--- src/rtl/mac_pkg.sv ---
// Shared types and constants for the MAC operand feeder: FSM states,
// operand/accumulator widths and the {b,a} pair packing helpers.
package mac_pkg;
  localparam int OPW   = 4;
  localparam int ACCW  = 8;
  localparam int PAIRW = 2 * OPW;
  localparam int A_LSB = 0;
  localparam int B_LSB = OPW;

  typedef enum logic [2:0] {
    ST_IDLE,
    ST_CLEAR,
    ST_STREAM,
    ST_DRAIN,
    ST_DONE
  } feeder_state_t;

  function automatic logic [OPW-1:0] pair_a(input logic [PAIRW-1:0] p);
    return p[A_LSB +: OPW];
  endfunction

  function automatic logic [OPW-1:0] pair_b(input logic [PAIRW-1:0] p);
    return p[B_LSB +: OPW];
  endfunction
endpackage

--- src/rtl/mac_operand_fifo.sv ---
// Operand-pair buffer: DEPTH entries, show-ahead head, push/pop/flush.
// Pushes while full and pops while empty are silently ignored.
module mac_operand_fifo
  import mac_pkg::*;
#(
  parameter int DEPTH = 8,
  parameter int CNT_W = $clog2(DEPTH) + 1
) (
  input  logic             clk,
  input  logic             rst,
  input  logic             i_push,
  input  logic [PAIRW-1:0] i_data,
  input  logic             i_pop,
  input  logic             i_flush,
  output logic [PAIRW-1:0] o_head,
  output logic [CNT_W-1:0] o_count,
  output logic             o_full
);
  localparam int PTR_W = $clog2(DEPTH);

  logic [PAIRW-1:0] r_mem [DEPTH];
  logic [PTR_W-1:0] r_wr_ptr;
  logic [PTR_W-1:0] r_rd_ptr;
  logic [CNT_W-1:0] r_count;
  logic             w_full;
  logic             w_push_ok;
  logic             w_pop_ok;

  assign w_full    = (r_count == CNT_W'(DEPTH));
  assign w_push_ok = i_push && !w_full;
  assign w_pop_ok  = i_pop && (r_count != '0);

  always_ff @(posedge clk) begin
    if (w_push_ok) r_mem[r_wr_ptr] <= i_data;
  end

  // Pointers wrap naturally because DEPTH is a power of two.
  always_ff @(posedge clk or posedge rst) begin
    if (rst) begin
      r_wr_ptr <= '0;
      r_rd_ptr <= '0;
      r_count  <= '0;
    end else if (i_flush) begin
      r_wr_ptr <= '0;
      r_rd_ptr <= '0;
      r_count  <= '0;
    end else begin
      if (w_push_ok) r_wr_ptr <= r_wr_ptr + PTR_W'(1);
      if (w_pop_ok)  r_rd_ptr <= r_rd_ptr + PTR_W'(1);
      case ({w_push_ok, w_pop_ok})
        2'b10:   r_count <= r_count + CNT_W'(1);
        2'b01:   r_count <= r_count - CNT_W'(1);
        default: r_count <= r_count;
      endcase
    end
  end

  assign o_head  = r_mem[r_rd_ptr];
  assign o_count = r_count;
  assign o_full  = w_full;
endmodule

--- src/rtl/mac_operand_feeder.sv ---
// Buffers operand pairs, then clears the MAC, streams the pairs one per
// cycle and captures the accumulated dot product once the stream drains.
module mac_operand_feeder
  import mac_pkg::*;
#(
  parameter int DEPTH = 8,
  parameter int CNT_W = $clog2(DEPTH) + 1
) (
  input  logic             clk,
  input  logic             rst,
  input  logic             i_wr_en,
  input  logic [PAIRW-1:0] i_wr_data,
  output logic             o_full,
  output logic [CNT_W-1:0] o_count,
  input  logic             i_start,
  output logic             o_busy,
  output logic [OPW-1:0]   o_mac_a,
  output logic [OPW-1:0]   o_mac_b,
  output logic             o_mac_clr,
  input  logic [ACCW-1:0]  i_mac_acc,
  output logic [ACCW-1:0]  o_result,
  output logic             o_result_valid
);
  feeder_state_t    r_state;
  feeder_state_t    w_next;
  logic [CNT_W-1:0] r_remain;
  logic [OPW-1:0]   r_mac_a;
  logic [OPW-1:0]   r_mac_b;
  logic             r_mac_clr;
  logic [ACCW-1:0]  r_result;
  logic             r_result_valid;

  logic             w_push;
  logic             w_push_ok;
  logic             w_pop;
  logic             w_flush;
  logic [PAIRW-1:0] w_head;
  logic [CNT_W-1:0] w_fifo_count;
  logic             w_fifo_full;
  logic [CNT_W-1:0] w_n;

  assign w_push    = i_wr_en && (r_state == ST_IDLE);
  assign w_push_ok = w_push && !w_fifo_full;
  // A write in the start cycle lands first, so it is part of the run length.
  assign w_n       = w_fifo_count + CNT_W'(w_push_ok);

  mac_operand_fifo #(
    .DEPTH (DEPTH),
    .CNT_W (CNT_W)
  ) u_fifo (
    .clk     (clk),
    .rst     (rst),
    .i_push  (w_push),
    .i_data  (i_wr_data),
    .i_pop   (w_pop),
    .i_flush (w_flush),
    .o_head  (w_head),
    .o_count (w_fifo_count),
    .o_full  (w_fifo_full)
  );

  always_comb begin
    w_next  = r_state;
    w_pop   = 1'b0;
    w_flush = 1'b0;
    case (r_state)
      ST_IDLE:   if (i_start && (w_n != '0)) w_next = ST_CLEAR;
      ST_CLEAR: begin
        w_next = ST_STREAM;
        w_pop  = 1'b1;
      end
      ST_STREAM: begin
        if (r_remain == '0) w_next = ST_DRAIN;
        else                w_pop  = 1'b1;
      end
      ST_DRAIN:  w_next = ST_DONE;
      ST_DONE: begin
        w_next  = ST_IDLE;
        w_flush = 1'b1;
      end
      default:   w_next = ST_IDLE;
    endcase
  end

  // Outputs are registered from the next state so each lines up with its cycle.
  always_ff @(posedge clk or posedge rst) begin
    if (rst) begin
      r_state        <= ST_IDLE;
      r_remain       <= '0;
      r_mac_a        <= '0;
      r_mac_b        <= '0;
      r_mac_clr      <= 1'b0;
      r_result       <= '0;
      r_result_valid <= 1'b0;
    end else begin
      r_state <= w_next;
      if ((r_state == ST_IDLE) && (w_next == ST_CLEAR)) r_remain <= w_n;
      else if (w_pop)                                  r_remain <= r_remain - CNT_W'(1);
      r_mac_clr      <= (w_next == ST_CLEAR);
      r_mac_a        <= w_pop ? pair_a(w_head) : '0;
      r_mac_b        <= w_pop ? pair_b(w_head) : '0;
      if (r_state == ST_DRAIN) r_result <= i_mac_acc;
      r_result_valid <= (w_next == ST_DONE);
    end
  end

  assign o_full         = w_fifo_full;
  assign o_count        = w_fifo_count;
  assign o_busy         = (r_state != ST_IDLE);
  assign o_mac_a        = r_mac_a;
  assign o_mac_b        = r_mac_b;
  assign o_mac_clr      = r_mac_clr;
  assign o_result       = r_result;
  assign o_result_valid = r_result_valid;
endmodule

--- config.mk ---
export PLATFORM = ihp-sg13g2
export DESIGN_NAME = mac_operand_feeder
export DESIGN_NICKNAME = d
export VERILOG_FILES = /design/src/rtl/mac_pkg.sv /design/src/rtl/mac_operand_fifo.sv /design/src/rtl/mac_operand_feeder.sv
export SDC_FILE = /design/constraint.sdc
export NUM_CORES = 1
export LEC_CHECK = 0
export ABC_AREA = 1
export BUFFER_PORTS_ARGS = -buffer_cell sg13g2_buf_4
export CAP_MARGIN = 20
export CORE_ASPECT_RATIO = 1.5
export CORE_UTILIZATION = 60
export CTS_CLUSTER_SIZE = 7
export DETAILED_ROUTE_END_ITERATION = 16
export HOLD_SLACK_MARGIN = 0.05
export PLACE_DENSITY_LB_ADDON = 0.08
export SLEW_MARGIN = 20
export SYNTH_ARGS = -nofsm -noshare
export SYNTH_HDL_FRONTEND = slang
export SYNTH_SLANG_ARGS = --single-unit
--- constraint.sdc ---
create_clock -name clk -period 3.45 [get_ports clk]
set_input_delay 0.5175 -clock clk [delete_from_list [all_inputs] [get_ports clk]]
set_output_delay 0.5175 -clock clk [all_outputs]
set_load 0.005 [all_outputs]
==> metrics.txt, run 1 <==
result of the run=finished with violations; violated checks=fanout limit; share of the yosys chip area belonging to registers=0.578; area share of and/or/nand/nor cells after synthesis=0.215; setup TNS=0 ns; worst supply voltage drop on vdd=3610 µV; worst path required time=3.60 ns; RSZ-0062 raised after global routing=false; setup bufs post-CTS=0; average size of a mapped cell=17.1 µm²; power density normalized to cell area=468 nW/µm²; number of endpoints failing setup at the final stage=0; Tap Count=0; DR vias/cell=5.77; most used flip-flop cell after synthesis=sg13g2_dfrbpq_1; crit path kind=reg -> reg; maximum capacitance violations=0; Final Power=4.81 mW; worst min-delay path class=reg -> reg; number of antenna-violating nets in the routed design=0; final worst setup slack=1.88 ns; actual transition at the worst max-transition pin=0.476 ns; DRC violation count after routing=0; Total Routing Usage GR=0.0903; final core utilization=0.768; fraction of synthesized cell area in xor and xnor cells=0.00874; placed standard-cell area=9440 µm²; number of buffers added by the clock tree synthesis step=17; largest family of logic cells by synthesized area=simple AND/OR/NAND/NOR gates; H-tree levels=4; number of standard cells after synthesis=487; most common cell after layout, fill and taps aside=sg13g2_dfrbpq_1; HPWL Detailed=11.3 mm; worst slack after detailed placement=1.75 ns; global route overflow=0; area of the mapped netlist=8310 µm²; type of element launching the critical path=flop; count of cell types in the netlist=31; Fill cells=560; total of warnings raised by yosys=1; maximum clock skew at final layout=0.00576 ns; Die Span X=131 µm; peak fanout along the critical path=8; leak pwr=269 nW; die footprint=23500 µm²; cell area after layout=10300 µm²; number of slew-limit violations in the final report=0; number of storage elements in the synthesis netlist=98; maximum number of pins on one net before global-route repair=17; cell family with the largest share of critical-path delay=simple AND/OR/NAND/NOR gates; CP peak stage delay=0.23 ns; number of antenna violations at the first check in global routing=0; CTS sink count=98; # port buffers=43; post-CTS resize count=0; area of the core region=13400 µm²; RePlAce Congestion=0.497; Clock Tree Buf Depth=2; compound-cell area share of the yosys netlist=0.123; Clk Latency, worst-skew pair=0.29 ns; Area Growth Syn to Fin=23.5%; number of buffers added to fix hold violations after cts=0; most frequent cells in the layout=98 x sg13g2_dfrbpq_1, 93 x sg13g2_nand2_1, 76 x sg13g2_o21ai_1; pins over their fanout limit=1; clock tree from TritonCTS=done; capturing element type of the critical path=flop; share of layout cells above drive strength 1=0.151; CP max stage cell=sg13g2_dfrbpq_1; number of placement rows=37; Pre-antenna DRT Iters=4; count of antenna diodes in the layout=0; die outline height=179 µm; post-route fraction of the period consumed by the critical path=0.454; number of global-route vias before repair=3556; first-pass GRT wire length=23.3 mm; Period minus WS final=1.57 ns; slew margin rel.=0.810; cell seen most often among critical-path stages=sg13g2_nand2_2; total detailed-routing wirelength=14.7 mm; iteration-0 DRC count of the detailed router=212; routed via count=3671; per-cell routed wire length=23.2 µm; number of top-level pins=44; root buffer cell=sg13g2_buf_8; portion of netlist area occupied by mux cells=0.0240; WP buf/inv=4; initial core utilization=0.622; final hold violation count=0; maximum operating frequency=638 MHz; number of nets in the layout=644; cell breakdown of the critical path=inv_4 -> nand3_1 -> nor2b_2 -> nand2_2 -> nor2_2 -> nand2_2 -> inv_2 -> nand2_2 -> buf_1 -> buf_1 -> o21ai_1; clock-pin slew on the worst setup and hold paths=0.03 ns; CP arrival=1.72 ns
[metrics by stage]
stage	hold slack, ns	cells
after floorplan	0.265	550
after global placement	0.275	605
after detailed placement	0.281	605
after CTS	0.290	636
after global routing	0.302	636
final	0.287	636
[report_power, final]
part | internal [mW] | switching (mW)
sequential | 2.25 | 0.203
combinational | 0.587 | 0.727
clock | 0.705 | 0.333
total | 3.54 | 1.26
[cells by family after synthesis]
kind of cell    after synthesis
xor+xnor                      5
mux                          11
simple gates                209
buf+inv                      57
other cells                   1
flops                        98
compound gates              106
[Yosys cell counts (2+ instances only)]
cell type        instances  area share
sg13g2_dfrbpq_1         98        0.58
sg13g2_nand2_1          93       0.081
sg13g2_o21ai_1          76       0.083
sg13g2_inv_1            28       0.018
sg13g2_nand3_1          28       0.031
sg13g2_nand2b_1         26       0.028
sg13g2_nand2_2          17       0.022
sg13g2_nor2_1           16       0.014
sg13g2_a21oi_1          13       0.014
sg13g2_mux2_1           11       0.024
sg13g2_buf_1             9      0.0079
sg13g2_buf_2             9      0.0098
sg13g2_nor3_1            8      0.0087
sg13g2_a22oi_1           7      0.0091
sg13g2_a221oi_1          6       0.010
sg13g2_and3_1            5      0.0076
sg13g2_inv_2             5      0.0044
sg13g2_inv_4             4      0.0052
sg13g2_nand4_1           4      0.0052
sg13g2_nor2_2            4      0.0052
sg13g2_nor2b_2           4      0.0061
sg13g2_a21o_1            3      0.0046
sg13g2_xnor2_1           3      0.0052
sg13g2_nor2b_1           2      0.0022
sg13g2_xor2_1            2      0.0035
[state kept, by name, summed over array words and instances, names as in the netlist]
signal           flops
u_fifo.r_mem        64
o_result             8
o_mac_a              4
o_mac_b              4
r_remain             4
u_fifo.o_count       4
u_fifo.r_rd_ptr      3
u_fifo.r_wr_ptr      3
r_state              2
o_mac_clr            1
o_result_valid       1
[worst reg2reg max path, delay by kind of cell, from the launching register on]
| family | cells | stage delay [ns] |
|---|---|---|
| AOI/OAI and AO/OA | 1 | 0.12 |
| buffers and inverters | 4 | 0.36 |
| DFF | 1 | 0.23 |
| and+or+nand+nor | 6 | 0.71 |
[layer usage]
layer   track usage  share of wire  wire (µm)
Metal2        0.260           0.56       8260
Metal3        0.119           0.38       5670
Metal4      0.00310          0.054        794
Metal5            0        0.00014          2
[final cells by class]
type                       instances  area [µm²]  area share
timing repair buffer              75         856      0.0835
clock buffer                      17         749      0.0730
inverter                          37         232      0.0226
multi-input combinational        331        3080       0.300
tie                               64         464      0.0453
clock inverter                    14        76.2     0.00743
sequential                        98        4800       0.468
[final timing paths]
| check | slack [ns] | endpoint | from | cells after the start |
|---|---|---|---|---|
| worst max-delay path | 1.88 | u_fifo.r_mem[3][7] | o_result_valid | 11 |
| worst min register to register | 0.29 | u_fifo.r_mem[1][4] | u_fifo.r_mem[1][4] | 2 |
| worst min-delay path | 0.29 | u_fifo.r_mem[1][4] | u_fifo.r_mem[1][4] | 2 |
| worst max register to register | 1.88 | u_fifo.r_mem[3][7] | o_result_valid | 11 |
| min in group asynchronous | 0.54 | o_result[1] | rst | 2 |
| max in group asynchronous | 2.14 | r_remain[3] | rst | 5 |
Note: power is estimated with default switching activity, not from simulation.
==> run 2: changes to the inputs <==
Settings changed: CORE_UTILIZATION 60 to 58.
Clock period 3.45 ns to 1.5 ns, I/O delays scaled along.
==> metrics.txt, run 2 (synthesized netlist as in run 1, its figures left out) <==
part of the total power dissipated in sequential elements=0.503 (was 0.510); peak fanout along the critical path=6 (was 8); number of placement rows=38 (was 37); number of slew-limit violations in the final report=0 (unchanged); Metal2 Routed Length=8.92 mm (was 8.26 mm); final core utilization=0.746 (was 0.768); most frequent cells in the layout=98 x sg13g2_dfrbpq_1, 93 x sg13g2_nand2_1, 76 x sg13g2_o21ai_1 (unchanged); slew margin rel.=0.911 (was 0.810); count of antenna diodes in the layout=0 (unchanged); actual transition at the worst max-transition pin=0.224 ns (was 0.476 ns); clock tree from TritonCTS=done (unchanged); total detailed-routing wirelength=15.7 mm (was 14.7 mm); Tap Count=0 (unchanged); max FFs per register=64 (unchanged); Clock Tree Buf Depth=2 (unchanged); iteration-0 DRC count of the detailed router=283 (was 212); final hold violation count=0 (unchanged); most common cell after layout, fill and taps aside=sg13g2_dfrbpq_1 (unchanged); register with the highest flop count=u_fifo.r_mem (unchanged); startpoint of the worst hold path=i_mac_acc[6] (was u_fifo.r_mem[1][4]); Sw Pwr=2.99 mW (was 1.26 mW); internal portion of total power=8.23 mW (was 3.54 mW); post-route fraction of the period consumed by the critical path=0.929 (was 0.454); routed wl Metal3=5.86 mm (was 5.67 mm); HPWL Detailed=11.8 mm (was 11.3 mm); combinational group share of total power=0.283 (was 0.273); cell area after layout=10400 µm² (was 10300 µm²); H-tree levels=4 (unchanged); power share of the clock group=0.214 (was 0.216); violated checks=fanout limit (unchanged); die footprint=24100 µm² (was 23500 µm²); initial core utilization=0.594 (was 0.622); worst supply voltage drop on vdd=10900 µV (was 3610 µV); result of the run=finished with violations (unchanged); root buffer cell=sg13g2_buf_8 (unchanged); number of cells on the worst hold path=2 (unchanged); die outline height=182 µm (was 179 µm); capturing element type of the critical path=flop (unchanged); maximum capacitance violations=0 (unchanged); number of buffers added by the clock tree synthesis step=17 (unchanged); crit path kind=reg -> reg (unchanged); number of buffers added to fix hold violations after cts=0 (unchanged); number of global-route vias before repair=3763 (was 3556); Switching Fraction=0.267 (was 0.263); Total Routing Usage GR=0.0925 (was 0.0903); register-to-register setup slack=0.11 ns (was 1.88 ns); RePlAce Congestion=0.455 (was 0.497); FF-to-FF Start=r_state[0] (was o_result_valid); Die Span X=133 µm (was 131 µm); Pre-antenna DRT Iters=5 (was 4); number of top-level pins=44 (unchanged); placed standard-cell area=9510 µm² (was 9440 µm²); share of layout cells above drive strength 1=0.163 (was 0.151); pins over their fanout limit=1 (unchanged); number of endpoints failing setup at the final stage=0 (unchanged); number of nets in the layout=663 (was 644); Period minus WS final=1.39 ns (was 1.57 ns); clock-pin slew on the worst setup and hold paths=0.03 ns (about the same); logic depth of the worst register-to-register path=10 (was 11); worst min-delay path class=in -> reg (was reg -> reg); DR vias/cell=5.80 (was 5.77); routed via count=3801 (was 3671); per-cell routed wire length=24.0 µm (was 23.2 µm); DRC violation count after routing=0 (unchanged); maximum clock skew at final layout=0.00469 ns (was 0.00576 ns); Clk Latency, worst-skew pair=0.29 ns (about the same); number of antenna violations at the first check in global routing=0 (unchanged); power density normalized to cell area=1070 nW/µm² (was 468 nW/µm²); leak pwr=297 nW (was 269 nW); amount of wire on Metal4 after detailed routing=922 µm (was 794 µm); Worst R2R End=u_fifo.r_mem[3][1] (was u_fifo.r_mem[3][7]); type of element launching the critical path=flop (unchanged); hold endpoint=o_result[6] (was u_fifo.r_mem[1][4]); area of the core region=14000 µm² (was 13400 µm²); maximum number of pins on one net before global-route repair=17 (unchanged); Final Power=11.2 mW (was 4.81 mW); first-pass GRT wire length=24.9 mm (was 23.3 mm); maximum operating frequency=718 MHz (was 638 MHz); CTS sink count=98 (unchanged); Area Growth Syn to Fin=25.7% (was 23.5%); global route overflow=0 (unchanged); # port buffers=43 (unchanged); worst path required time=1.66 ns (was 3.60 ns); number of antenna-violating nets in the routed design=0 (unchanged); CP arrival=1.56 ns (was 1.72 ns)
run 2: cell count changes in the layout (fill, tap and decap cells not counted):
cell	change
sg13g2_buf_2	+7
sg13g2_buf_1	+9
sg13g2_nor2_2	+1
sg13g2_buf_4	+2
sg13g2_buf_8	+1
sg13g2_nor2_1	-1
run 2: worst max-delay path by stage:
stage | cells after the start | startpoint | slack [ns] | endpoint
after floorplan | 12 | o_result_valid | 0.26 | r_remain[1]
final | 10 | r_state[0] | 0.11 | u_fifo.r_mem[3][1]
after global placement | 8 | o_result_valid | 0.11 | u_fifo.r_mem[2][6]
after CTS | 10 | r_state[0] | 0.03 | u_fifo.r_mem[3][1]
after global routing | 10 | r_state[0] | -0.02 | u_fifo.r_mem[3][4]
after detailed placement | 10 | r_state[0] | 0.02 | u_fifo.r_mem[3][1]
run 2: routing by layer:
metal / share of wire / up-vias / GRT usage
Metal4: 0.059 / 2 / 0.00344
Metal1: - / 1965 / -
Metal3: 0.37 / 130 / 0.121
Metal5: 0.0012 / - / 0
Metal2: 0.57 / 1704 / 0.263
run 2: cell type report:
type                       count  area (µm²)
sequential                    98        4800
fill                         621        3550
multi-input combinational    331        3090
timing repair buffer          94        1040
clock buffer                  17         749
tie                           64         464
inverter                      37         232
clock inverter                14        76.2
run 2: worst max-delay path, stage by stage (launching register included):
cell	delay, ns
sg13g2_dfrbpq_1	0.23
sg13g2_inv_4	0.04
sg13g2_nand3_1	0.15
sg13g2_nor2b_2	0.12
sg13g2_nand2_2	0.11
sg13g2_nor2_2	0.14
sg13g2_nand2_2	0.09
sg13g2_inv_2	0.05
sg13g2_nand2_2	0.09
sg13g2_buf_1	0.13
sg13g2_o21ai_1	0.10
run 2: repair_timing:
item	CTS	global route
endpoints found under the setup margin	3	24
setup buffers	1	12
hold endpoints to repair	0	0
resized for setup	0	5
pin swaps	1	5
run 2: metrics by stage:
| stage | TNS, ns | cells | hold WS, ns | worst slack [ns] |
|---|---|---|---|---|
| 2_1_floorplan | 0 | 550 | 0.265 | 0.263 |
| 3_3_place_gp | 0 | 611 | 0.277 | 0.108 |
| 3_5_place_dp | 0 | 611 | 0.282 | 0.0184 |
| 4_1_cts | 0 | 643 | 0.103 | 0.0269 |
| 5_1_grt | -0.0897 | 655 | 0.0995 | -0.0194 |
| 6_report | 0 | 655 | 0.126 | 0.107 |
run 2: power groups by stage:
stage	Sequential (mW)	Combinational, mW	Clock (mW)
floorplan	5.50	2.14	0
global placement	5.63	2.98	0
detailed placement	5.67	3.08	0
CTS	5.64	3.14	2.44
global route	5.72	3.56	2.54
finish	5.64	3.17	2.40
